This run uses the IHP SG13G2 PDK with a modified .lib file. The gates' delay, capacitance and power values were changed, so the results differ from those of the original IHP SG13G2. The other PDK files (.lef, .gds, wire RC) are unchanged.

`src/rtl/n64_poll_sequencer.sv`:
```
// N64 controller poll sequencer: transmits the command byte plus stop bit on an
// open-drain line, decodes the 32-bit reply, and schedules periodic or on-demand polls.
module n64_poll_sequencer #(
    parameter int unsigned CLK_PER_US     = 100,
    parameter int unsigned POLL_PERIOD_US = 16667,
    parameter int unsigned TIMEOUT_US     = 64,
    parameter logic [7:0]  CMD            = 8'h01
) (
    input  logic        PCLK,
    input  logic        PRESET,
    input  logic        enable,
    input  logic        poll_now,
    input  logic        line_in,
    output logic        line_oe,
    output logic        busy,
    output logic [31:0] buttons,
    output logic        buttons_valid,
    output logic        timeout_err,
    output logic [15:0] poll_count
);
    localparam int unsigned PERIOD_CYC  = POLL_PERIOD_US * CLK_PER_US;
    localparam int unsigned TIMEOUT_CYC = TIMEOUT_US * CLK_PER_US;
    localparam int          PW          = $clog2(PERIOD_CYC);
    localparam int          TW          = $clog2(3 * CLK_PER_US + 1);
    localparam int          OW          = $clog2(TIMEOUT_CYC + 1);

    localparam logic [PW-1:0] PERIOD_LAST = PW'(PERIOD_CYC - 1);
    localparam logic [TW-1:0] ONE_US_LAST = TW'(CLK_PER_US - 1);
    localparam logic [TW-1:0] TWO_US_LAST = TW'(2 * CLK_PER_US - 1);
    localparam logic [TW-1:0] THR_US_LAST = TW'(3 * CLK_PER_US - 1);
    localparam logic [OW-1:0] TIMEOUT_LAST = OW'(TIMEOUT_CYC - 1);

    typedef enum logic [2:0] {
        IDLE, TX_LOW, TX_HIGH, TX_STOP, RX_FALL, RX_SAMPLE, RX_RISE
    } state_t;

    state_t        state_q, state_d;
    logic [2:0]    bitIdx_q, bitIdx_d;
    logic [TW-1:0] timer_q, timer_d;
    logic [OW-1:0] timeout_q, timeout_d;
    logic [31:0]   rxShift_q, rxShift_d;
    logic [5:0]    rxCount_q, rxCount_d;
    logic [31:0]   buttons_q, buttons_d;
    logic          valid_q, valid_d;
    logic          tErr_q, tErr_d;
    logic [15:0]   pollCnt_q, pollCnt_d;
    logic [PW-1:0] periodCnt_q;
    logic          pending_q;
    logic          lineMeta_q, lineS_q, lineP_q;
    logic          start;
    logic          periodWrap;
    logic          curBit;

    assign periodWrap = enable && (periodCnt_q == PERIOD_LAST);
    assign curBit     = CMD[bitIdx_q];

    // Line idles high through the pull-up, so the synchroniser resets to 1 to avoid a false fall.
    always_ff @(posedge PCLK) begin
        if (PRESET) begin
            lineMeta_q  <= 1'b1;
            lineS_q     <= 1'b1;
            lineP_q     <= 1'b1;
            periodCnt_q <= '0;
            pending_q   <= 1'b0;
        end else begin
            lineMeta_q <= line_in;
            lineS_q    <= lineMeta_q;
            lineP_q    <= lineS_q;
            if (!enable || periodWrap) periodCnt_q <= '0;
            else                       periodCnt_q <= periodCnt_q + 1'b1;
            if (start)                      pending_q <= 1'b0;
            else if (poll_now || periodWrap) pending_q <= 1'b1;
        end
    end

    always_comb begin
        state_d   = state_q;
        bitIdx_d  = bitIdx_q;
        timer_d   = timer_q;
        timeout_d = timeout_q;
        rxShift_d = rxShift_q;
        rxCount_d = rxCount_q;
        buttons_d = buttons_q;
        valid_d   = 1'b0;
        tErr_d    = 1'b0;
        pollCnt_d = pollCnt_q;
        start     = 1'b0;
        unique case (state_q)
            IDLE: begin
                if (pending_q) begin
                    start    = 1'b1;
                    bitIdx_d = 3'd7;
                    timer_d  = '0;
                    state_d  = TX_LOW;
                end
            end
            TX_LOW: begin
                if (timer_q == (curBit ? ONE_US_LAST : THR_US_LAST)) begin
                    timer_d = '0;
                    state_d = TX_HIGH;
                end else begin
                    timer_d = timer_q + 1'b1;
                end
            end
            TX_HIGH: begin
                if (timer_q == (curBit ? THR_US_LAST : ONE_US_LAST)) begin
                    timer_d = '0;
                    if (bitIdx_q != 3'd0) begin
                        bitIdx_d = bitIdx_q - 3'd1;
                        state_d  = TX_LOW;
                    end else begin
                        state_d = TX_STOP;
                    end
                end else begin
                    timer_d = timer_q + 1'b1;
                end
            end
            TX_STOP: begin
                if (timer_q == ONE_US_LAST) begin
                    timer_d   = '0;
                    timeout_d = '0;
                    rxCount_d = '0;
                    state_d   = RX_FALL;
                end else begin
                    timer_d = timer_q + 1'b1;
                end
            end
            // Requiring a high-then-low pair skips the tail of our own stop bit still in the synchroniser.
            RX_FALL: begin
                timeout_d = timeout_q + 1'b1;
                if (timeout_q == TIMEOUT_LAST) begin
                    tErr_d  = 1'b1;
                    state_d = IDLE;
                end else if (lineP_q && !lineS_q) begin
                    timer_d = '0;
                    state_d = RX_SAMPLE;
                end
            end
            RX_SAMPLE: begin
                if (timer_q == TWO_US_LAST) begin
                    rxShift_d = {rxShift_q[30:0], lineS_q};
                    rxCount_d = rxCount_q + 6'd1;
                    if (rxCount_q == 6'd31) begin
                        buttons_d = {rxShift_q[30:0], lineS_q};
                        valid_d   = 1'b1;
                        pollCnt_d = pollCnt_q + 16'd1;
                        state_d   = IDLE;
                    end else begin
                        state_d = RX_RISE;
                    end
                end else begin
                    timer_d = timer_q + 1'b1;
                end
            end
            RX_RISE: begin
                timeout_d = timeout_q + 1'b1;
                if (timeout_q == TIMEOUT_LAST) begin
                    tErr_d  = 1'b1;
                    state_d = IDLE;
                end else if (lineS_q) begin
                    timeout_d = '0;
                    state_d   = RX_FALL;
                end
            end
            default: state_d = IDLE;
        endcase
    end

    always_ff @(posedge PCLK) begin
        if (PRESET) begin
            state_q   <= IDLE;
            bitIdx_q  <= 3'd7;
            timer_q   <= '0;
            timeout_q <= '0;
            rxShift_q <= '0;
            rxCount_q <= '0;
            buttons_q <= '0;
            valid_q   <= 1'b0;
            tErr_q    <= 1'b0;
            pollCnt_q <= '0;
        end else begin
            state_q   <= state_d;
            bitIdx_q  <= bitIdx_d;
            timer_q   <= timer_d;
            timeout_q <= timeout_d;
            rxShift_q <= rxShift_d;
            rxCount_q <= rxCount_d;
            buttons_q <= buttons_d;
            valid_q   <= valid_d;
            tErr_q    <= tErr_d;
            pollCnt_q <= pollCnt_d;
        end
    end

    assign line_oe       = (state_q == TX_LOW) || (state_q == TX_STOP);
    assign busy          = (state_q != IDLE);
    assign buttons       = buttons_q;
    assign buttons_valid = valid_q;
    assign timeout_err   = tErr_q;
    assign poll_count    = pollCnt_q;
endmodule

```
`config.mk`:
```
export PLATFORM = ihp-sg13g2
export DESIGN_NAME = n64_poll_sequencer
export DESIGN_NICKNAME = d
export VERILOG_FILES = /design/src/rtl/n64_poll_sequencer.sv
export SDC_FILE = /design/constraint.sdc
export NUM_CORES = 1
export LEC_CHECK = 0
export BUFFER_PORTS_ARGS = -buffer_cell sg13g2_buf_4
export CORE_UTILIZATION = 60
export CTS_CLUSTER_SIZE = 8
export DETAILED_ROUTE_END_ITERATION = 6
export GPL_TIMING_DRIVEN = 0
export LIB_FILES = /design/modified/sg13g2_stdcell_typ_1p20V_25C.lib
export PLACE_DENSITY = 0.9
export SLEW_MARGIN = 20
export SYNTH_ARGS = -nofsm -noshare
export SYNTH_HDL_FRONTEND = slang
export SYNTH_SLANG_ARGS = --single-unit
```
`constraint.sdc`:
```
create_clock -name PCLK -period 1.9 [get_ports PCLK]
set_input_delay 0.38 -clock PCLK [delete_from_list [all_inputs] [get_ports PCLK]]
set_output_delay 0.38 -clock PCLK [all_outputs]
set_load 0.02 [all_outputs]
```
`ihp-sg13g2_excerpts/config.mk`:
```
# Excerpt of ihp-sg13g2/config.mk
# A value set with ?= is a default, which the design's own settings replace.
export DONT_USE_CELLS += \
sg13g2_lgcp_1 \
sg13g2_sighold \
sg13g2_slgcp_1 \
sg13g2_dfrbp_2
export CORE_MARGIN ?= 17.5
export PLACE_DENSITY ?= 0.65
export MIN_ROUTING_LAYER    ?= Metal2
export MAX_ROUTING_LAYER    ?= Metal5
```
`ihp-sg13g2_excerpts/tech.lef`:
```
# Excerpt of ihp-sg13g2/lef/sg13g2_tech.lef
LAYER Metal2
  TYPE ROUTING ;
  DIRECTION VERTICAL ;
  PITCH 0.48 ;
  WIDTH 0.20 ;
END Metal2
LAYER Metal3
  TYPE ROUTING ;
  DIRECTION HORIZONTAL ;
  PITCH 0.42 ;
  WIDTH 0.20 ;
END Metal3
LAYER Metal4
  TYPE ROUTING ;
  DIRECTION VERTICAL ;
  PITCH 0.48 ;
  WIDTH 0.20 ;
END Metal4
LAYER Metal5
  TYPE ROUTING ;
  DIRECTION HORIZONTAL ;
  PITCH 0.42 ;
  WIDTH 0.20 ;
END Metal5
# Excerpt of ihp-sg13g2/lef/sg13g2_stdcell.lef
SITE CoreSite
  CLASS CORE ;
  SIZE 0.48 BY 3.78 ;
END CoreSite
```
`ihp-sg13g2_excerpts/setRC.tcl`:
```
# Excerpt of ihp-sg13g2/setRC.tcl
# Resistance in kohm and capacitance in pF, per um of wire. Final timing uses extracted values instead.
set_layer_rc -layer Metal2 -resistance 2.53519E-03 -capacitance 1.69121E-04
set_layer_rc -layer Metal3 -resistance 1.54329E-03 -capacitance 1.82832E-04
set_layer_rc -layer Metal4 -resistance 6.31424E-04 -capacitance 1.66454E-04
set_layer_rc -layer Metal5 -resistance 6.84051E-04 -capacitance 8.57431E-05
set_wire_rc -signal -resistance 2.07259E-03 -capacitance 1.73072E-04
set_wire_rc -clock -resistance 2.48603E-03 -capacitance 1.44812E-04
```
`ihp-sg13g2_excerpts/modified/cells.lib`:
```
/* modified .lib (not the original values) */
/* Excerpt of the modified library that the flow read. It holds, for a selection of cell families,
   the type with the most total area after synthesis of the first run. Some cells of the worst setup
   path after synthesis of the first run are included. Some of that path's arcs have their delay
   table, with only the index points near the path's slews and loads. Further tables are examples,
   with their first few index points only. Everything else is left out. */
/* /design/modified/sg13g2_stdcell_typ_1p20V_25C.lib (modified) */
library (sg13g2_stdcell_typ_1p20V_25C) {
  delay_model : table_lookup;
  capacitive_load_unit (1,pf);
  leakage_power_unit : "1pW";
  time_unit : "1ns";
  voltage_unit : "1V";
  nom_voltage : 1.2;
  power_lut_template (POWER_7x7ds1) {
    variable_1 : input_transition_time;
    variable_2 : total_output_net_capacitance;
  }
  lu_table_template (TIMING_DELAY_7x7ds1) {
    variable_1 : input_net_transition;
    variable_2 : total_output_net_capacitance;
  }
  power_lut_template (passive_POWER_7x1ds1) {
    variable_1 : input_transition_time;
  }
  cell (sg13g2_a21oi_1) {
    area : 9.072;
    cell_leakage_power : 309.088;
    pin (Y) {
      direction : "output";
      function : "!((A1*A2)+B1)";
      internal_power () {
        related_pin : "B1";
        rise_power (POWER_7x7ds1) {
          index_1 ("0.0186, 0.0966, 0.174");
          index_2 ("0.001, 0.0234");
          values ( \
            "0.00160949, 0.00193062", \
            "0.00156683, 0.00175201", \
            "0.00167735, 0.00169707" \
          );
        }
      }
    }
    pin (A1) {
      direction : "input";
      capacitance : 0.00259197;
      rise_capacitance : 0.00256789;
      fall_capacitance : 0.00261605;
    }
    pin (A2) {
      direction : "input";
      capacitance : 0.00262256;
      rise_capacitance : 0.00266241;
      fall_capacitance : 0.00258272;
    }
    pin (B1) {
      direction : "input";
      capacitance : 0.00247533;
      rise_capacitance : 0.00253597;
      fall_capacitance : 0.0024147;
    }
  }
  cell (sg13g2_a21oi_2) {
    area : 14.5152;
    pin (Y) {
      direction : "output";
      function : "!((A1*A2)+B1)";
      timing () {
        related_pin : "A2";
        timing_sense : negative_unate;
        timing_type : combinational;
        cell_rise (TIMING_DELAY_7x7ds1) {
          index_1 ("0.0186, 0.0966");
          index_2 ("0.001, 0.0468, 0.078");
          values ( \
            "0.0458959, 0.167151, 0.248448", \
            "0.0706937, 0.19697, 0.278382" \
          );
        }
      }
    }
    pin (A1) {
      direction : "input";
      capacitance : 0.00499921;
      rise_capacitance : 0.00495197;
      fall_capacitance : 0.00504645;
    }
    pin (A2) {
      direction : "input";
      capacitance : 0.00522904;
      rise_capacitance : 0.00530737;
      fall_capacitance : 0.00515071;
    }
    pin (B1) {
      direction : "input";
      capacitance : 0.00485049;
      rise_capacitance : 0.00497222;
      fall_capacitance : 0.00472876;
    }
  }
  cell (sg13g2_and2_1) {
    area : 9.072;
    cell_leakage_power : 214.672;
    pin (X) {
      direction : "output";
      function : "(A*B)";
      timing () {
        related_pin : "A";
        timing_sense : positive_unate;
        timing_type : combinational;
        cell_rise (TIMING_DELAY_7x7ds1) {
          index_1 ("0.0186, 0.0966");
          index_2 ("0.001, 0.0234, 0.039");
          values ( \
            "0.0762421, 0.155344, 0.205603", \
            "0.11326, 0.193482, 0.243653" \
          );
        }
      }
    }
    pin (A) {
      direction : "input";
      capacitance : 0.00264426;
      rise_capacitance : 0.00264614;
      fall_capacitance : 0.00264237;
    }
    pin (B) {
      direction : "input";
      capacitance : 0.00263756;
      rise_capacitance : 0.00269308;
      fall_capacitance : 0.00258205;
    }
  }
  cell (sg13g2_buf_1) {
    area : 7.2576;
    cell_leakage_power : 230.563;
    pin (X) {
      direction : "output";
      function : "A";
    }
    pin (A) {
      direction : "input";
      capacitance : 0.00228602;
      rise_capacitance : 0.00231566;
      fall_capacitance : 0.00225639;
    }
  }
  cell (sg13g2_buf_4) {
    area : 14.5152;
    pin (X) {
      direction : "output";
      function : "A";
      timing () {
        related_pin : "A";
        timing_sense : positive_unate;
        timing_type : combinational;
        cell_fall (TIMING_DELAY_7x7ds1) {
          index_1 ("0.0186, 0.0966, 0.174");
          index_2 ("0.001, 0.0936");
          values ( \
            "0.0636935, 0.129179", \
            "0.101842, 0.168356", \
            "0.127016, 0.195657" \
          );
        }
      }
    }
    pin (A) {
      direction : "input";
      capacitance : 0.00373917;
      rise_capacitance : 0.00389779;
      fall_capacitance : 0.00358056;
    }
  }
  cell (sg13g2_dfrbpq_1) {
    area : 48.9888;
    cell_leakage_power : 816.826;
    pin (Q) {
      direction : "output";
      function : "IQ";
      timing () {
        related_pin : "CLK";
        timing_sense : non_unate;
        timing_type : rising_edge;
        cell_rise (TIMING_DELAY_7x7ds1) {
          index_1 ("0.0186, 0.0966, 0.174");
          index_2 ("0.001, 0.0234, 0.039");
          values ( \
            "0.146933, 0.208263, 0.24898", \
            "0.18225, 0.24412, 0.284946", \
            "0.206379, 0.268135, 0.308951" \
          );
        }
      }
    }
    pin (CLK) {
      direction : "input";
      capacitance : 0.00304665;
      rise_capacitance : 0.00326629;
      fall_capacitance : 0.0027904;
      internal_power () {
        rise_power (passive_POWER_7x1ds1) {
          index_1 ("0.0186, 0.0966");
          values ( \
            "0.010384, 0.0100209" \
          );
        }
      }
    }
    pin (D) {
      direction : "input";
      capacitance : 0.00156158;
      rise_capacitance : 0.00155048;
      fall_capacitance : 0.00157269;
    }
    pin (RESET_B) {
      direction : "input";
      capacitance : 0.00559533;
      rise_capacitance : 0.00560625;
      fall_capacitance : 0.00558622;
    }
    ff (IQ,IQN) {
      clear : "RESET_B'";
      clocked_on : "CLK";
      next_state : "D";
    }
  }
  cell (sg13g2_inv_1) {
    area : 5.4432;
    cell_leakage_power : 89.4645;
    pin (Y) {
      direction : "output";
      function : "!(A)";
      timing () {
        related_pin : "A";
        timing_sense : negative_unate;
        timing_type : combinational;
        cell_rise (TIMING_DELAY_7x7ds1) {
          index_1 ("0.0186, 0.0966, 0.174");
          index_2 ("0.001, 0.0234");
          values ( \
            "0.0129558, 0.053485", \
            "0.025095, 0.0802488", \
            "0.0311594, 0.101449" \
          );
        }
      }
    }
    pin (A) {
      direction : "input";
      capacitance : 0.00252336;
      rise_capacitance : 0.0025689;
      fall_capacitance : 0.00247782;
    }
  }
  cell (sg13g2_nand2_1) {
    area : 7.2576;
    cell_leakage_power : 116.181;
    pin (Y) {
      direction : "output";
      function : "!(A*B)";
      internal_power () {
        related_pin : "B";
        rise_power (POWER_7x7ds1) {
          index_1 ("0.0186, 0.0966, 0.174");
          index_2 ("0.001, 0.0234, 0.039");
          values ( \
            "0.00209078, 0.00224892, 0.00222247", \
            "0.00192727, 0.00210301, 0.00210858", \
            "0.00205197, 0.00203692, 0.00207669" \
          );
        }
      }
    }
    pin (A) {
      direction : "input";
      capacitance : 0.00360741;
      rise_capacitance : 0.00365955;
      fall_capacitance : 0.00355528;
    }
    pin (B) {
      direction : "input";
      capacitance : 0.00372265;
      rise_capacitance : 0.00387004;
      fall_capacitance : 0.00357525;
    }
  }
  cell (sg13g2_nand4_1) {
    area : 10.8864;
    pin (Y) {
      direction : "output";
      function : "!(A*B*C*D)";
      timing () {
        related_pin : "B";
        timing_sense : negative_unate;
        timing_type : combinational;
        cell_fall (TIMING_DELAY_7x7ds1) {
          index_1 ("0.0186, 0.0966");
          index_2 ("0.001, 0.0234");
          values ( \
            "0.0811944, 0.284086", \
            "0.110699, 0.320596" \
          );
        }
      }
    }
    pin (A) {
      direction : "input";
      capacitance : 0.00358879;
      rise_capacitance : 0.00362809;
      fall_capacitance : 0.00354947;
    }
    pin (B) {
      direction : "input";
      capacitance : 0.00376292;
      rise_capacitance : 0.00388373;
      fall_capacitance : 0.00364211;
    }
    pin (C) {
      direction : "input";
      capacitance : 0.00378634;
      rise_capacitance : 0.00392303;
      fall_capacitance : 0.00364965;
    }
    pin (D) {
      direction : "input";
      capacitance : 0.00374917;
      rise_capacitance : 0.00390159;
      fall_capacitance : 0.00359677;
    }
  }
  cell (sg13g2_nor2_1) {
    area : 7.2576;
    cell_leakage_power : 227.21;
    pin (Y) {
      direction : "output";
      function : "!(A+B)";
    }
    pin (A) {
      direction : "input";
      capacitance : 0.00380085;
      rise_capacitance : 0.00376523;
      fall_capacitance : 0.00383647;
    }
    pin (B) {
      direction : "input";
      capacitance : 0.00364882;
      rise_capacitance : 0.00374096;
      fall_capacitance : 0.00355668;
    }
  }
  cell (sg13g2_nor4_2) {
    area : 21.7728;
    pin (Y) {
      direction : "output";
      function : "!(A+B+C+D)";
      timing () {
        related_pin : "B";
        timing_sense : negative_unate;
        timing_type : combinational;
        cell_rise (TIMING_DELAY_7x7ds1) {
          index_1 ("0.0186, 0.0966, 0.174");
          index_2 ("0.001, 0.0468");
          values ( \
            "0.120234, 0.430766", \
            "0.148902, 0.460936", \
            "0.167561, 0.48493" \
          );
        }
      }
    }
    pin (A) {
      direction : "input";
      capacitance : 0.0071986;
      rise_capacitance : 0.00711544;
      fall_capacitance : 0.00728175;
    }
    pin (B) {
      direction : "input";
      capacitance : 0.00714645;
      rise_capacitance : 0.00712476;
      fall_capacitance : 0.00716813;
    }
    pin (C) {
      direction : "input";
      capacitance : 0.00709007;
      rise_capacitance : 0.00712519;
      fall_capacitance : 0.00705496;
    }
    pin (D) {
      direction : "input";
      capacitance : 0.00691746;
      rise_capacitance : 0.00714835;
      fall_capacitance : 0.00668658;
    }
  }
  cell (sg13g2_o21ai_1) {
    area : 9.072;
    cell_leakage_power : 220.354;
    pin (Y) {
      direction : "output";
      function : "!((A1+A2)*B1)";
      timing () {
        related_pin : "A1";
        timing_sense : negative_unate;
        timing_type : combinational;
        cell_rise (TIMING_DELAY_7x7ds1) {
          index_1 ("0.0186, 0.0966");
          index_2 ("0.001, 0.0234, 0.039");
          values ( \
            "0.0641678, 0.214682, 0.317745", \
            "0.0915344, 0.245791, 0.349125" \
          );
        }
      }
    }
    pin (A1) {
      direction : "input";
      capacitance : 0.00380985;
      rise_capacitance : 0.00391452;
      fall_capacitance : 0.00370518;
    }
    pin (A2) {
      direction : "input";
      capacitance : 0.00377488;
      rise_capacitance : 0.00398612;
      fall_capacitance : 0.00356364;
    }
    pin (B1) {
      direction : "input";
      capacitance : 0.00362688;
      rise_capacitance : 0.00372857;
      fall_capacitance : 0.00352519;
    }
  }
  cell (sg13g2_or3_1) {
    area : 12.7008;
    cell_leakage_power : 174.35;
    pin (X) {
      direction : "output";
      function : "(A+B+C)";
      timing () {
        related_pin : "A";
        timing_sense : positive_unate;
        timing_type : combinational;
        cell_fall (TIMING_DELAY_7x7ds1) {
          index_1 ("0.174, 0.3294, 0.6408");
          index_2 ("0.001, 0.0234");
          values ( \
            "0.169886, 0.242354", \
            "0.196291, 0.271822", \
            "0.232056, 0.313637" \
          );
        }
      }
    }
    pin (A) {
      direction : "input";
      capacitance : 0.00282771;
      rise_capacitance : 0.00283924;
      fall_capacitance : 0.00281619;
    }
    pin (B) {
      direction : "input";
      capacitance : 0.00275512;
      rise_capacitance : 0.00279517;
      fall_capacitance : 0.00271506;
    }
    pin (C) {
      direction : "input";
      capacitance : 0.00261936;
      rise_capacitance : 0.00272434;
      fall_capacitance : 0.00251439;
    }
  }
  cell (sg13g2_tiehi) {
    area : 7.2576;
    cell_leakage_power : 134.713;
    pin (L_HI) {
      direction : "output";
      function : "1";
    }
  }
  cell (sg13g2_xor2_1) {
    area : 14.5152;
    cell_leakage_power : 242.11;
    pin (X) {
      direction : "output";
      function : "(A^B)";
      timing () {
        related_pin : "A";
        timing_sense : non_unate;
        timing_type : combinational;
        cell_rise (TIMING_DELAY_7x7ds1) {
          index_1 ("0.0186, 0.0966, 0.174");
          index_2 ("0.001, 0.0234, 0.039");
          values ( \
            "0.0510918, 0.16588, 0.244499", \
            "0.0759855, 0.194677, 0.273551", \
            "0.0912195, 0.218918, 0.298453" \
          );
        }
      }
    }
    pin (A) {
      direction : "input";
      capacitance : 0.00758376;
      rise_capacitance : 0.00767402;
      fall_capacitance : 0.00749348;
    }
    pin (B) {
      direction : "input";
      capacitance : 0.00677901;
      rise_capacitance : 0.00688614;
      fall_capacitance : 0.00667187;
    }
  }
}
```
Results with the modified .lib:
# Word-level counts from Yosys, hierarchy flattened
# Memories as Yosys holds them, arrays and structs flattened. A register that Yosys moved wholly into a read port is not among the register bits.
# Index checks and enable logic that the tools add are counted.
[op_classes]
n_addsub = 6
mul = 0
n_div = 0
order_cmp = 1
eq_ne = 24
shift = 0
mux = 40
n_bitwise = 3
reduce_logical = 26
[ops]
columns = ["cell", "n"]
rows = [
  ["9-bit two-way mux", 9],
  ["9-bit one-hot mux with 6 select lines", 1],
  ["3-bit two-way mux", 15],
  ["13-bit two-way mux", 3],
  ["13-bit one-hot mux with 3 select lines", 1],
  ["21-bit by 1-bit adder with 21-bit output (second input constant)", 1],
  ["21-bit == test (second input constant)", 1],
  ["3-bit one-hot mux with 7 select lines", 1],
  ["9-bit == test", 2],
  ["2-bit != test (second input constant)", 9],
  ["16-bit by 1-bit adder with 16-bit output (second input constant)", 1],
  ["13-bit by 1-bit adder with 13-bit output (second input constant)", 1],
  ["13-bit == test (second input constant)", 1],
  ["6-bit two-way mux", 2],
  ["6-bit one-hot mux with 2 select lines", 1],
  ["9-bit by 1-bit adder with 9-bit output (second input constant)", 1],
  ["3-bit == test (second input constant)", 3],
  ["9-bit by 7-bit == test with 1-bit output (second input constant)", 1],
  ["9-bit by 8-bit == test with 1-bit output (second input constant)", 1],
  ["3-bit nonzero test", 3],
  ["2-bit OR reduction", 4],
  ["7-bit AND reduction", 1],
  ["6-bit by 1-bit adder with 6-bit output (second input constant)", 1],
  ["3-bit by 2-bit == test with 1-bit output (second input constant)", 2],
  ["other kinds (20)", 34],
]
[word_totals]
ff_bits = 140
latch_bits = 0
ram_bits = 0
romBits = 8
input_bits = 5
out_inout_bits = 52
elab_cells = 116
memories = 1
[memory_table]
columns = ["name", "words", "word_bits", "rd", "rd_clocked_by_memory_dff", "wr", "line_no", "text"]
rows = [
  ["(no name shown)", 8, 1, 1, 1, 0, "55", "assign curBit = CMD[bitIdx_q];"],
]

# Depth between registers and ports, before layout
# Gate-level depths: netlist of the first run.
[logic_depth]
ltp_word = 8
ltp_mapped = 10
ltp_nobuf = 6

# Least setup slack after synthesis of the first run
# Ideal clock, no wire load.
[synth_timing]
path_kind = "register -> register"
startpoint = "register rxCount_q[1]"
endpoint = "register pollCnt_q[14], in the netlist poll_count[14]"
arrival_ps = 1451
slack_ps = 333
path_stages_with_launch = 10
n_path_buf = 3
synth_period_minus_slack_ps = 1567
cell_sequence = "dfrbpq_1 > buf_8 > nand3_1 > or3_1 > buf_4 > nor4_2 > buf_8 > nand4_1 > or3_1 > a21oi_2"
[synth_via]
elab_chain_len = 2
[synth_rtl]
columns = ["item", "line_no", "text"]
rows = [
  ["start, declared", "42", "logic [5:0] rxCount_q, rxCount_d;"],
  ["start signal, assigned", "187", "rxCount_q <= rxCount_d;"],
  ["6-bit by 5-bit == test with 1-bit output", "143", "if (rxCount_q == 6'd31) begin"],
  ["3-bit AND reduction (no source line)", "--", ""],
  ["end signal, assigned", "191", "pollCnt_q <= pollCnt_d;"],
  ["end, declared", "46", "logic [15:0] pollCnt_q, pollCnt_d;"],
]
# Every way passes these cells.
# A chain may end at the register's enable or synchronous reset.

# Worst setup path after layout of the first run
[layout_timing]
startpoint = "register timer_q[4]"
endpoint = "register pollCnt_q[14], in the netlist poll_count[14]"
[layout_via]
elab_chain_len = 2
[layout_rtl]
columns = ["item", "line_no", "text"]
rows = [
  ["start, declared", "39", "logic [TW-1:0] timer_q, timer_d;"],
  ["start signal, assigned", "184", "timer_q <= timer_d;"],
  ["9-bit by 8-bit == test with 1-bit output", "140", "if (timer_q == TWO_US_LAST) begin"],
  ["3-bit AND reduction (no source line)", "--", ""],
]
# Every way passes these cells.

# Cells and area after synthesis of the first run, for the excerpt's cell types
[synth_cells_by_type]
columns = ["cell_type", "n", "total_area_um2"]
rows = [
  ["dfrbpq_1", 141, 6907.4],
  ["nand2_1", 151, 1095.9],
  ["a21oi_1", 107, 970.7],
  ["nor2_1", 68, 493.5],
  ["buf_1", 58, 420.9],
  ["o21ai_1", 34, 308.4],
  ["xor2_1", 20, 290.3],
  ["nand4_1", 26, 283.0],
  ["or3_1", 12, 152.4],
  ["and2_1", 13, 117.9],
  ["inv_1", 18, 98.0],
  ["buf_4", 2, 29.0],
  ["nor4_2", 1, 21.8],
  ["a21oi_2", 1, 14.5],
  ["tiehi", 1, 7.3],
  ["types not in the excerpt (19)", 169, 1891.9],
  ["total", 822, 13103.0],
]

# Slew, load and delay along the worst setup path after synthesis of the first run
# Ideal clock, no wire load.
[synth_path_start]
path_kind = "register -> register"
launch_clock_arrival_ns = 0.0000
[synth_arcs]
columns = ["cell_type", "arc", "edge_in_out", "input_transition_ns", "fanout", "load_pF", "arc_delay_ns"]
rows = [
  ["dfrbpq_1", "CLK to Q", "rise to rise", 0.0000, 1, 0.0088, 0.1598],
  ["buf_8", "A to X", "rise to rise", 0.0442, 6, 0.0209, 0.0777],
  ["nand3_1", "B to Y", "rise to fall", 0.0256, 5, 0.0165, 0.1708],
  ["or3_1", "A to X", "fall to fall", 0.1803, 1, 0.0036, 0.1793],
  ["buf_4", "A to X", "fall to fall", 0.0355, 4, 0.0211, 0.0862],
  ["nor4_2", "B to Y", "fall to rise", 0.0321, 2, 0.0127, 0.2045],
  ["buf_8", "A to X", "rise to rise", 0.1934, 10, 0.0415, 0.1422],
  ["nand4_1", "B to Y", "rise to fall", 0.0423, 3, 0.0128, 0.1978],
  ["or3_1", "C to X", "fall to fall", 0.2099, 1, 0.0052, 0.1774],
  ["a21oi_2", "A2 to Y", "fall to rise", 0.0423, 1, 0.0016, 0.0549],
]
[synth_capture]
arrival_ns = 1.4506
required_time_ns = 1.7839
slack_ns = 0.3333

Results with the modified .lib:
==> metrics.txt, run 1 <==
# TYPE chip_impl_metric gauge
chip_impl_metric{name="yosys_warnings",unit=""} 1
chip_impl_metric{name="max_cap_violations",unit=""} 0
chip_impl_metric{name="post-route-drc-count",unit=""} 0
chip_impl_metric{name="maxSlewHeadroom",unit=""} 0.834
chip_impl_metric{name="max_freq",unit="MHz"} 550
chip_impl_metric{name="placed_cells",unit=""} 1058
chip_impl_metric{name="synth_area_per_cell",unit="um2"} 15.9
chip_impl_metric{name="viasPerCell",unit=""} 5.82
chip_impl_metric{name="max-vdd-ir-drop",unit="uV"} 5700
chip_impl_metric{name="clk_pin_slew_worst_paths",unit="ns"} 0.03
chip_impl_metric{name="die-width",unit="um"} 183
chip_impl_metric{name="synth.ff_latch_count",unit=""} 141
chip_impl_metric{name="clock_skew",unit="ns"} 0.0125
chip_impl_info{name="startpoint_type",value="flop"} 1
chip_impl_metric{name="total_leakage_power",unit="uW"} 0.818
chip_impl_metric{name="floorplan.initialDensity",unit=""} 0.619
chip_impl_metric{name="finalCritPeriodShare",unit=""} 0.957
chip_impl_metric{name="clock_path_buffers",unit=""} 3
chip_impl_metric{name="cts_hold_buf",unit=""} 0
chip_impl_metric{name="mappedNetlistArea",unit="um2"} 13100
chip_impl_metric{name="switching_share_of_power",unit=""} 0.188
chip_impl_metric{name="detailroute.via_count",unit=""} 6591
chip_impl_metric{name="syn-instance-count",unit=""} 822
chip_impl_metric{name="seq_area_frac_synth",unit=""} 0.527
chip_impl_metric{name="dpl.hpwl",unit="um"} 18200
chip_impl_metric{name="cts_inserted_buffers",unit=""} 49
chip_impl_metric{name="htree_num_levels",unit=""} 5
chip_impl_metric{name="finalPower",unit="uW"} 7860
chip_impl_metric{name="grt_start_max_net_pins",unit=""} 17
chip_impl_info{name="failing_checks",value="fanout limit"} 1
chip_impl_metric{name="floorplan.die_area",unit="um2"} 33400
chip_impl_metric{name="area.growth.synth_to_final",unit="%"} 29.9
chip_impl_metric{name="detail_route.wl_per_cell",unit="um"} 22.7
chip_impl_metric{name="routed_wl",unit="um"} 25700
chip_impl_metric{name="finalNetCount",unit=""} 1127
chip_impl_metric{name="final_hold_viol_count",unit=""} 0
chip_impl_metric{name="clkLatencyLatePin",unit="ns"} 0.38
chip_impl_metric{name="ant_nets",unit=""} 0
chip_impl_metric{name="pwr-share-clk",unit=""} 0.447
chip_impl_metric{name="drt-initial-drc-count",unit=""} 395
chip_impl_metric{name="arrival",unit="ns"} 2.08
chip_impl_metric{name="drive_above_1_share",unit=""} 0.136
chip_impl_metric{name="final_cell_area",unit="um2"} 17000
chip_impl_info{name="setup.worst_path.class",value="reg -> reg"} 1
chip_impl_metric{name="wire_length_of_the_first_global_routing_pass",unit="um"} 41400
chip_impl_metric{name="diodes",unit=""} 0
chip_impl_metric{name="clkSinkCount",unit=""} 141
chip_impl_metric{name="numPortBuffers",unit=""} 56
chip_impl_metric{name="power.net_switching",unit="uW"} 1480
chip_impl_metric{name="antenna_found_initial",unit=""} 0
chip_impl_info{name="outcome",value="finished, violations left"} 1
chip_impl_metric{name="number_of_max_fanout_violations_in_the_final_report",unit=""} 1
chip_impl_metric{name="fin_util",unit=""} 0.804
chip_impl_info{name="clockRootBuffer",value="sg13g2_buf_8"} 1
chip_impl_metric{name="num_rows",unit=""} 38
chip_impl_metric{name="setup-violations-final",unit=""} 0
chip_impl_metric{name="design.core.area",unit="um2"} 21200
chip_impl_metric{name="globalplace.congestion",unit=""} 0.492
chip_impl_metric{name="layout.filler_cells",unit=""} 792
chip_impl_metric{name="post_layout_nonfiller_instances",unit=""} 1133
chip_impl_metric{name="placement.cell_area",unit="um2"} 15200
chip_impl_metric{name="combined_global_route_utilization_of_all_metal_layers",unit=""} 0.106
chip_impl_metric{name="crit_path_max_fanout",unit=""} 8
chip_impl_metric{name="share_seq_of_total_power",unit=""} 0.485
chip_impl_metric{name="comb_power_share",unit=""} 0.068
chip_impl_metric{name="critPathRequiredTime",unit="ns"} 2.16
chip_impl_metric{name="cell_internal_pwr",unit="uW"} 6390
chip_impl_metric{name="worst-slew-pin-transition",unit="ns"} 0.417
chip_impl_metric{name="post_synth_num_cell_types",unit=""} 34
chip_impl_metric{name="firstDrtPassIters",unit=""} 5
chip_impl_info{name="worst_setup_path_end_kind",value="flop"} 1
chip_impl_metric{name="power_density",unit="nW/um2"} 462
chip_impl_info{name="hold_path.class",value="in -> reg"} 1
chip_impl_metric{name="number_of_global_route_vias_before_repair",unit=""} 6410
chip_impl_metric{name="min_period",unit="ns"} 1.82
chip_impl_metric{name="well_tap_count",unit=""} 0
chip_impl_metric{name="grt_overflow_total",unit=""} 0
chip_impl_metric{name="finalMaxSlewViolations",unit=""} 0
chip_impl_info{name="tritoncts_clock_tree",value="done"} 1
chip_impl_metric{name="die_y",unit="um"} 183
chip_impl_metric{name="ios",unit=""} 57
[worst max-delay path, cell delays in order (launching register included)]
cell and delay, ns:
sg13g2_dfrbpq_1 0.16, sg13g2_buf_1 0.15, sg13g2_nor2_2 0.12, sg13g2_nand4_1 0.15, sg13g2_buf_2 0.16, sg13g2_nor4_2 0.19
sg13g2_buf_2 0.14, sg13g2_buf_8 0.08, sg13g2_buf_4 0.12, sg13g2_nand4_1 0.13, sg13g2_buf_2 0.12, sg13g2_or3_1 0.13
sg13g2_a21oi_2 0.06
[area by class of cell]
cell class,count,area (um2),share of cell area
buffer,76,639,0.0375
clock buffer,62,1620,0.0953
inverter,18,98.0,0.00576
multi-input combinational,586,5470,0.321
sequential,141,6910,0.406
tie,141,1020,0.0601
timing repair buffer,109,1260,0.0740
[power by group through the flow]
stage          combinational, uW  clock, uW  sequential (uW)
2_1_floorplan                341          0             3840
3_3_place_gp                 454          0             3840
3_5_place_dp                 487          0             3840
4_1_cts                      498       3540             3810
5_1_grt                      592       3690             3810
6_report                     533       3520             3810
[cell usage in the layout (no fill, tap or decap), types with 4 or more instances in the layout]
cell	instances
sg13g2_a21o_1	9
sg13g2_a21oi_1	107
sg13g2_a221oi_1	4
sg13g2_a22oi_1	15
sg13g2_and2_1	13
sg13g2_and3_1	5
sg13g2_and4_1	7
sg13g2_buf_1	102
sg13g2_buf_16	16
sg13g2_buf_2	30
sg13g2_buf_4	61
sg13g2_buf_8	38
sg13g2_dfrbpq_1	141
sg13g2_inv_1	18
sg13g2_nand2_1	151
sg13g2_nand2b_1	5
sg13g2_nand3_1	23
sg13g2_nand3b_1	14
sg13g2_nand4_1	26
sg13g2_nor2_1	67
sg13g2_nor2b_1	17
sg13g2_nor3_1	15
sg13g2_nor3_2	4
sg13g2_nor4_1	7
sg13g2_o21ai_1	34
sg13g2_or2_1	9
sg13g2_or3_1	12
sg13g2_tiehi	141
sg13g2_xnor2_1	14
sg13g2_xor2_1	20
[layer usage]
| layer | global-route usage | routed length [um] | up-vias |
|---|---|---|---|
| Metal1 | - | - | 3376 |
| Metal2 | 0.288 | 14000 | 2963 |
| Metal3 | 0.148 | 10200 | 252 |
| Metal4 | 0.00255 | 1480 | 0 |
| Metal5 | 0 | 0 | - |
[registers in the layout, summed over array words and instances, names as in the netlist]
name,cells
state_q,3
rxShift_q,31
buttons,32
timeout_q,13
buttons_valid,1
pending_q,1
periodCnt_q,21
rxCount_q,6
timer_q,9
poll_count,16
curBit,1
lineP_q,1
lineS_q,1
timeout_err,1
lineMeta_q,1
bitIdx_q,3
[final timing paths]
kind	startpoint	to	slack, ns	cells after the start
max	timer_q[4]	poll_count[14]	0.08	12
min	line_in	lineMeta_q	0.17	2
max reg2reg	timer_q[4]	poll_count[14]	0.08	12
min reg2reg	lineMeta_q	lineS_q	0.27	1
[Yosys cell counts]
library cell,instances,share of area
sg13g2_dfrbpq_1,141,0.53
sg13g2_a221oi_1,4,0.0044
sg13g2_nor2_2,1,0.00083
sg13g2_o21ai_1,34,0.024
sg13g2_a21oi_1,107,0.074
sg13g2_nor4_1,7,0.0058
sg13g2_and4_1,7,0.0078
sg13g2_nand2b_2,1,0.0011
sg13g2_nand4_1,26,0.022
sg13g2_nand2_1,151,0.084
sg13g2_buf_1,58,0.032
sg13g2_inv_1,18,0.0075
sg13g2_a21oi_2,1,0.0011
sg13g2_nor2_1,68,0.038
sg13g2_and3_1,5,0.0048
sg13g2_buf_8,3,0.0054
sg13g2_or4_1,3,0.0033
sg13g2_a21o_1,9,0.0087
sg13g2_nor3_2,2,0.0025
sg13g2_nand3_1,23,0.016
sg13g2_and2_1,13,0.0090
sg13g2_or3_1,12,0.012
sg13g2_nor3_1,17,0.012
sg13g2_xor2_1,20,0.022
sg13g2_xnor2_1,14,0.016
sg13g2_tiehi,1,0.00055
sg13g2_nand2b_1,5,0.0035
sg13g2_nor2b_1,17,0.012
sg13g2_buf_4,2,0.0022
sg13g2_or2_1,9,0.0062
sg13g2_buf_2,13,0.0090
sg13g2_nor4_2,1,0.0017
sg13g2_nand3b_1,14,0.014
sg13g2_a22oi_1,15,0.012
[cells by family (layout without fill, tap and decap cells)]
logic type      Yosys count  count (layout)  synth area share
simple gates            382             382             0.254
compound gates          170             170             0.124
flops                   141             141             0.527
buf+inv                  94             265            0.0562
xor+xnor                 34              34            0.0377
other cells               1             141          0.000554
[repair_timing]
item | 4_1_cts | 5_1_grt
resized for setup | 4 | 7
endpoints found under the setup margin | 36 | 59
pin swaps | 3 | 4
setup buffers | 3 | 10
[stage by stage]
step	TNS, ns	setup slack, ns	hold WS, ns
2_1_floorplan	0	0.333	0.252
3_3_place_gp	0	0.188	0.255
3_5_place_dp	-1.30	-0.254	0.259
4_1_cts	0	0.0301	0.165
5_1_grt	-0.0490	-0.0258	0.158
6_report	0	0.0813	0.175
(Power assumes the default switching activity.)
==> run 2, diff against run 1 <==
--- a/config.mk
+++ b/config.mk
@@ -6,12 +6,12 @@
 export NUM_CORES = 1
 export LEC_CHECK = 0
 export BUFFER_PORTS_ARGS = -buffer_cell sg13g2_buf_4
-export CORE_UTILIZATION = 60
+export CORE_UTILIZATION = 54
 export CTS_CLUSTER_SIZE = 8
 export DETAILED_ROUTE_END_ITERATION = 6
 export GPL_TIMING_DRIVEN = 0
 export LIB_FILES = /design/modified/sg13g2_stdcell_typ_1p20V_25C.lib
-export PLACE_DENSITY = 0.9
+export PLACE_DENSITY = 0.86
 export SLEW_MARGIN = 20
 export SYNTH_ARGS = -nofsm -noshare
 export SYNTH_HDL_FRONTEND = slang
==> constraint.sdc (replaced) <==
create_clock -name PCLK -period 1.65 [get_ports PCLK]
set_input_delay 0.33 -clock PCLK [delete_from_list [all_inputs] [get_ports PCLK]]
set_output_delay 0.33 -clock PCLK [all_outputs]
set_load 0.02 [all_outputs]
Results with the modified .lib:
==> metrics.txt, run 2 (synthesized netlist as in run 1, its figures left out) <==
# TYPE chip_impl_metric gauge
chip_impl_info{name="tritoncts_clock_tree",value="done"} 1
chip_impl_metric{name="total_leakage_power",unit="uW"} 1.10
chip_impl_metric{name="power_density",unit="nW/um2"} 527
chip_impl_metric{name="number_of_global_route_vias_before_repair",unit=""} 6554
chip_impl_metric{name="max-vdd-ir-drop",unit="uV"} 16700
chip_impl_metric{name="ant_nets",unit=""} 0
chip_impl_metric{name="arrival",unit="ns"} 1.87
chip_impl_metric{name="setup_tns",unit="ns"} 0
chip_impl_metric{name="firstDrtPassIters",unit=""} 4
chip_impl_metric{name="dp_slack",unit="ns"} -0.500
chip_impl_metric{name="finalNetCount",unit=""} 1144
chip_impl_metric{name="finalMaxSlewViolations",unit=""} 0
chip_impl_metric{name="rr_worst_depth",unit=""} 12
chip_impl_metric{name="post-route-drc-count",unit=""} 0
chip_impl_metric{name="die_y",unit="um"} 191
chip_impl_metric{name="clock_path_buffers",unit=""} 3
chip_impl_metric{name="routed_wl",unit="um"} 26200
chip_impl_metric{name="well_tap_count",unit=""} 0
chip_impl_metric{name="grt_overflow_total",unit=""} 0
chip_impl_metric{name="drive_above_1_share",unit=""} 0.171
chip_impl_metric{name="cell_internal_pwr",unit="uW"} 7400
chip_impl_metric{name="numPortBuffers",unit=""} 56
chip_impl_metric{name="ios",unit=""} 57
chip_impl_metric{name="diodes",unit=""} 0
chip_impl_info{name="setup.worst_path.class",value="reg -> reg"} 1
chip_impl_metric{name="combined_global_route_utilization_of_all_metal_layers",unit=""} 0.0982
chip_impl_metric{name="die-width",unit="um"} 191
chip_impl_metric{name="drt-initial-drc-count",unit=""} 490
chip_impl_metric{name="number_of_max_fanout_violations_in_the_final_report",unit=""} 1
chip_impl_metric{name="clkLatencyLatePin",unit="ns"} 0.39
chip_impl_metric{name="setup-violations-final",unit=""} 0
chip_impl_metric{name="design.core.area",unit="um2"} 23400
chip_impl_metric{name="grt_start_max_net_pins",unit=""} 17
chip_impl_metric{name="area.growth.synth_to_final",unit="%"} 32.2
chip_impl_info{name="worst_setup_path_end_kind",value="flop"} 1
chip_impl_metric{name="switching_share_of_power",unit=""} 0.190
chip_impl_metric{name="share_seq_of_total_power",unit=""} 0.482
chip_impl_metric{name="pwr-share-clk",unit=""} 0.446
chip_impl_info{name="outcome",value="finished, violations left"} 1
chip_impl_metric{name="viasPerCell",unit=""} 5.79
chip_impl_info{name="clockRootBuffer",value="sg13g2_buf_8"} 1
chip_impl_info{name="hold_path.class",value="in -> reg"} 1
chip_impl_metric{name="dpl.hpwl",unit="um"} 18300
chip_impl_metric{name="min_period",unit="ns"} 1.60
chip_impl_metric{name="final_hold_viol_count",unit=""} 0
chip_impl_metric{name="detail_route.wl_per_cell",unit="um"} 22.8
chip_impl_metric{name="clock_skew",unit="ns"} 0.0212
chip_impl_info{name="critPathSlowestCell",value="sg13g2_dfrbpq_2"} 1
chip_impl_info{name="mostFrequentLayoutCell",value="sg13g2_nand2_1"} 1
chip_impl_info{name="critical-path-top-cell-by-count",value="sg13g2_buf_2"} 1
chip_impl_metric{name="worst_path_largest_cell_delay",unit="ns"} 0.19
chip_impl_metric{name="max_freq",unit="MHz"} 623
chip_impl_metric{name="floorplan.die_area",unit="um2"} 36400
chip_impl_metric{name="critPathRequiredTime",unit="ns"} 1.92
chip_impl_info{name="mostFrequentLayoutCells",value="sg13g2_nand2_1, sg13g2_tiehi, sg13g2_dfrbpq_1"} 1
chip_impl_metric{name="globalplace.congestion",unit=""} 0.487
chip_impl_metric{name="crit_path_max_fanout",unit=""} 7
chip_impl_metric{name="floorplan.initialDensity",unit=""} 0.559
chip_impl_metric{name="num_rows",unit=""} 40
chip_impl_metric{name="hold-path-cell-count",unit=""} 2
chip_impl_info{name="grt_setup_unrepaired",value="yes"} 1
chip_impl_metric{name="power.net_switching",unit="uW"} 1730
chip_impl_metric{name="comb_power_share",unit=""} 0.072
chip_impl_metric{name="placed_cells",unit=""} 1058
chip_impl_metric{name="clk_pin_slew_worst_paths",unit="ns"} 0.03
chip_impl_metric{name="largest_reg_flops",unit=""} 32
chip_impl_metric{name="clkSinkCount",unit=""} 141
chip_impl_metric{name="detailroute.via_count",unit=""} 6658
chip_impl_metric{name="antenna_found_initial",unit=""} 0
chip_impl_metric{name="worst-slew-pin-transition",unit="ns"} 0.341
chip_impl_metric{name="maxSlewHeadroom",unit=""} 0.864
chip_impl_metric{name="post_layout_nonfiller_instances",unit=""} 1150
chip_impl_metric{name="least_setup_slack_across_all_paths_after_layout",unit="ns"} 0.0453
chip_impl_metric{name="wire_length_of_the_first_global_routing_pass",unit="um"} 42100
chip_impl_metric{name="htree_num_levels",unit=""} 5
chip_impl_metric{name="finalCritPeriodShare",unit=""} 0.973
chip_impl_info{name="critical_path.cell_chain",value="buf_8 > nand3b_1 > buf_2 > or3_1 > nor4_2 > buf_2 > buf_8 > buf_16 > nand4_1 > buf_2 > or3_1 > a21oi_2"} 1
chip_impl_info{name="failing_checks",value="fanout limit"} 1
chip_impl_metric{name="cts_inserted_buffers",unit=""} 49
chip_impl_metric{name="max_cap_violations",unit=""} 0
chip_impl_info{name="startpoint_type",value="flop"} 1
## run 2: final timing paths
check | start | end | slack (ns)
setup / recovery | state_q[0] | poll_count[14] | 0.05
hold / removal | line_in | lineMeta_q | 0.12
hold reg to reg | lineMeta_q | lineS_q | 0.27
setup reg to reg | state_q[0] | poll_count[14] | 0.05
## run 2: through the flow
| stage | hold WS, ns | instance area [um2] | power, uW | util |
|---|---|---|---|---|
| after global placement | 0.256 | 14900 | 4950 | 0.637 |
| after CTS | 0.0971 | 17100 | 9080 | 0.729 |
| final | 0.124 | 17300 | 9130 | 0.739 |
| after floorplan | 0.252 | 14100 | 4820 | - |
| after global routing | 0.100 | 17300 | 9390 | 0.739 |
| after detailed placement | 0.267 | 15200 | 4980 | 0.649 |
## run 2: power by group through the flow
stage	Combinational [uW]	Clock [uW]	Sequential, uW
after floorplan	393	0	4420
after detailed placement	558	0	4430
final	658	4070	4400
after global routing	721	4270	4400
after CTS	577	4100	4400
after global placement	522	0	4420
## run 2: worst max-delay path, delay by kind of cell (launching register included)
kind | cells | cell delay (ns)
DFF | 1 | 0.19
and+or+nand+nor | 5 | 0.64
buffers and inverters | 6 | 0.60
AOI/OAI and AO/OA | 1 | 0.06
## run 2: timing repair
| item | CTS | global route |
|---|---|---|
| hold buffers | 0 | 0 |
| gates resized for setup | 25 | 35 |
| pin swaps | 10 | 15 |
| endpoints found under the setup margin | 88 | 103 |
| setup buffers | 17 | 22 |
## run 2: layout make-up
type	count	area (um2)
fillers	962	6110
repair buffers	135	1550
clock buffers	62	1620
tie cells	141	1020
inverters	18	98.0
plain buffers	67	570
multi-input cells	586	5550
flip-flops and latches	141	6910
## run 2: routing by layer
metal / vias to the layer above / global-route usage / routed length [um]
Metal1: 3407 / - / -
Metal2: 2963 / 0.264 / 14200
Metal3: 284 / 0.139 / 10500
Metal4: 4 / 0.00392 / 1580
Metal5: - / 0 / 13
==> run 3, diff against run 2 <==
--- a/config.mk
+++ b/config.mk
@@ -9,10 +9,9 @@
 export CORE_UTILIZATION = 54
 export CTS_CLUSTER_SIZE = 8
 export DETAILED_ROUTE_END_ITERATION = 6
-export GPL_TIMING_DRIVEN = 0
 export LIB_FILES = /design/modified/sg13g2_stdcell_typ_1p20V_25C.lib
 export PLACE_DENSITY = 0.86
-export SLEW_MARGIN = 20
+export SETUP_SLACK_MARGIN = 0.4
 export SYNTH_ARGS = -nofsm -noshare
 export SYNTH_HDL_FRONTEND = slang
 export SYNTH_SLANG_ARGS = --single-unit
Results with the modified .lib:
==> metrics.txt, run 3 (synthesized netlist as in run 1, its figures left out) <==
# TYPE chip_impl_metric gauge
chip_impl_metric{name="pwr-share-clk",unit=""} 0.440
chip_impl_metric{name="diodes",unit=""} 0
chip_impl_metric{name="finalCritPeriodShare",unit=""} 1.08
chip_impl_info{name="failing_checks",value="fanout limit, setup timing"} 1
chip_impl_metric{name="placed_cells",unit=""} 1029
chip_impl_info{name="setup.worst_path.class",value="reg -> reg"} 1
chip_impl_metric{name="post-route-drc-count",unit=""} 0
chip_impl_metric{name="antenna_found_initial",unit=""} 0
chip_impl_info{name="outcome",value="finished, violations left"} 1
chip_impl_metric{name="share_seq_of_total_power",unit=""} 0.458
chip_impl_metric{name="grt_start_max_net_pins",unit=""} 17
chip_impl_metric{name="cts_inserted_buffers",unit=""} 49
chip_impl_info{name="setup.worst_path.start",value="rxCount_q[1]"} 1
chip_impl_metric{name="die-width",unit="um"} 191
chip_impl_info{name="hold_path.class",value="in -> reg"} 1
chip_impl_metric{name="maxSlewHeadroom",unit=""} 0.877
chip_impl_metric{name="numPortBuffers",unit=""} 56
chip_impl_info{name="peak_usage_layer_in_the_global_routing_report",value="Metal2"} 1
chip_impl_info{name="rr_endpoint",value="buttons[18]"} 1
chip_impl_metric{name="routed_wl",unit="um"} 42500
chip_impl_metric{name="design.core.area",unit="um2"} 23400
chip_impl_metric{name="finalPower",unit="uW"} 9630
chip_impl_metric{name="globalplace.congestion",unit=""} 0.473
chip_impl_metric{name="grt_use_metal3",unit=""} 0.156
chip_impl_info{name="worst_hold_path.endpoint",value="lineMeta_q"} 1
chip_impl_metric{name="htree_num_levels",unit=""} 5
chip_impl_metric{name="max_cap_violations",unit=""} 0
chip_impl_metric{name="grt_util_metal4",unit=""} 0.0121
chip_impl_metric{name="floorplan.initialDensity",unit=""} 0.559
chip_impl_metric{name="combined_global_route_utilization_of_all_metal_layers",unit=""} 0.121
chip_impl_metric{name="drive_above_1_share",unit=""} 0.409
chip_impl_metric{name="dpl.hpwl",unit="um"} 16500
chip_impl_info{name="tritoncts_clock_tree",value="done"} 1
chip_impl_metric{name="arrival",unit="ns"} 2.04
chip_impl_metric{name="critPathRequiredTime",unit="ns"} 1.91
chip_impl_metric{name="clkLatencyLatePin",unit="ns"} 0.39
chip_impl_metric{name="drt-initial-drc-count",unit=""} 1219
chip_impl_metric{name="comb_power_share",unit=""} 0.103
chip_impl_metric{name="area.growth.synth_to_final",unit="%"} 54.4
chip_impl_metric{name="cell_internal_pwr",unit="uW"} 7580
chip_impl_metric{name="groute.layer.metal2.usage",unit=""} 0.339
chip_impl_metric{name="finalNetCount",unit=""} 1230
chip_impl_metric{name="cts_hold_buf",unit=""} 0
chip_impl_info{name="rr_startpoint",value="rxCount_q[1]"} 1
chip_impl_metric{name="largest_reg_flops",unit=""} 32
chip_impl_metric{name="max-vdd-ir-drop",unit="uV"} 13700
chip_impl_metric{name="final_hold_viol_count",unit=""} 0
chip_impl_metric{name="clk_pin_slew_worst_paths",unit="ns"} 0.03
chip_impl_metric{name="num_rows",unit=""} 40
chip_impl_metric{name="viasPerCell",unit=""} 6.73
chip_impl_info{name="clockRootBuffer",value="sg13g2_buf_8"} 1
chip_impl_metric{name="total_leakage_power",unit="uW"} 0.914
chip_impl_metric{name="switching_share_of_power",unit=""} 0.213
chip_impl_info{name="mostFrequentLayoutCell",value="sg13g2_tiehi"} 1
chip_impl_metric{name="number_of_max_fanout_violations_in_the_final_report",unit=""} 1
chip_impl_metric{name="number_of_global_route_vias_before_repair",unit=""} 7251
chip_impl_metric{name="dp_slack",unit="ns"} -0.0153
chip_impl_info{name="worstHoldStart",value="line_in"} 1
chip_impl_metric{name="floorplan.die_area",unit="um2"} 36400
chip_impl_metric{name="least_setup_slack_across_all_paths_after_layout",unit="ns"} -0.131
chip_impl_info{name="worst_setup_path_end_kind",value="flop"} 1
chip_impl_metric{name="rr_worst_depth",unit=""} 11
chip_impl_metric{name="fin_util",unit=""} 0.863
chip_impl_metric{name="ios",unit=""} 57
chip_impl_metric{name="power.net_switching",unit="uW"} 2060
chip_impl_info{name="startpoint_type",value="flop"} 1
chip_impl_metric{name="detail_route.wl_per_cell",unit="um"} 34.4
chip_impl_metric{name="detailroute.via_count",unit=""} 8315
chip_impl_metric{name="clock_path_buffers",unit=""} 3
chip_impl_metric{name="post_layout_nonfiller_instances",unit=""} 1236
chip_impl_metric{name="setup-violations-final",unit=""} 31
chip_impl_metric{name="power_density",unit="nW/um2"} 476
chip_impl_metric{name="firstDrtPassIters",unit=""} 5
chip_impl_metric{name="ant_nets",unit=""} 0
chip_impl_metric{name="grt_overflow_total",unit=""} 0
chip_impl_metric{name="max_freq",unit="MHz"} 561
chip_impl_metric{name="clock_skew",unit="ns"} 0.0182
chip_impl_info{name="grt_setup_unrepaired",value="yes"} 1
chip_impl_metric{name="finalMaxSlewViolations",unit=""} 0
chip_impl_info{name="mostFrequentLayoutCells",value="sg13g2_tiehi, sg13g2_nand2_2, sg13g2_buf_1"} 1
chip_impl_metric{name="clkSinkCount",unit=""} 141
chip_impl_metric{name="die_y",unit="um"} 191
chip_impl_metric{name="worst-slew-pin-transition",unit="ns"} 0.308
chip_impl_metric{name="crit_path_max_fanout",unit=""} 6
chip_impl_metric{name="well_tap_count",unit=""} 0
chip_impl_metric{name="min_period",unit="ns"} 1.78
chip_impl_metric{name="ff2ff_setup_slack",unit="ns"} -0.13
chip_impl_metric{name="hold-path-cell-count",unit=""} 2
chip_impl_metric{name="wire_length_of_the_first_global_routing_pass",unit="um"} 50700
-- run 3: changes by cell type in the layout (fill, tap and decap cells not counted), sizes merged --
cell | previous run | this run
buf | 264 | 350
-- run 3: layer usage --
layer	vias up	wire [um]
Metal5	-	96
Metal4	19	7040
Metal3	765	14600
Metal2	3953	20800
Metal1	3578	-
-- run 3: what timing repair did --
| item | in CTS | in global routing |
|---|---|---|
| pin swaps | 112 | 103 |
| cloned | 0 | 0 |
| setup buffers | 100 | 45 |
| endpoints found under the setup margin | 138 | 139 |
| resized for setup | 270 | 176 |
-- run 3: critical path, stage by stage (launching register included) --
cell,delay [ns]
sg13g2_dfrbpq_1,0.19
sg13g2_nand3_1,0.19
sg13g2_or3_1,0.24
sg13g2_buf_1,0.11
sg13g2_buf_1,0.09
sg13g2_buf_2,0.10
sg13g2_nor3_2,0.22
sg13g2_buf_8,0.16
sg13g2_buf_8,0.08
sg13g2_buf_16,0.07
sg13g2_nand2_2,0.09
sg13g2_a21oi_2,0.11
-- run 3: layout make-up --
cell class	instances	area (um2)
Fill cell	579	3210
Sequential cell	141	6970
Tie cell	141	1020
Inverter	18	99.8
Clock buffer	62	1620
Timing Repair Buffer	288	4060
Multi-Input combinational cell	586	6460
-- run 3: power by group through the flow --
| stage | combinational, uW | clock, uW | sequential [uW] |
|---|---|---|---|
| final | 988 | 4240 | 4410 |
| after global routing | 1040 | 4410 | 4410 |
| after CTS | 696 | 4090 | 4410 |
| after detailed placement | 490 | 0 | 4450 |
| after global placement | 484 | 0 | 4450 |
| after floorplan | 429 | 0 | 4420 |
-- run 3: worst max-delay path by stage --
stage,end,slack [ns]
4_1_cts,poll_count[12],0.19
3_5_place_dp,poll_count[15],-0.02
5_1_grt,poll_count[1],-0.18
3_3_place_gp,poll_count[5],0.05
6_report,buttons[18],-0.13
2_1_floorplan,poll_count[14],0.13
-- run 3: stage by stage --
stage	setup TNS, ns	hold slack [ns]	cell area [um2]
finish	-1.69	0.130	20200
floorplan	0	0.252	14300
global route	-2.50	0.116	20200
detailed placement	-0.0419	0.273	15000
global placement	0	0.264	15000
CTS	0	0.123	18800
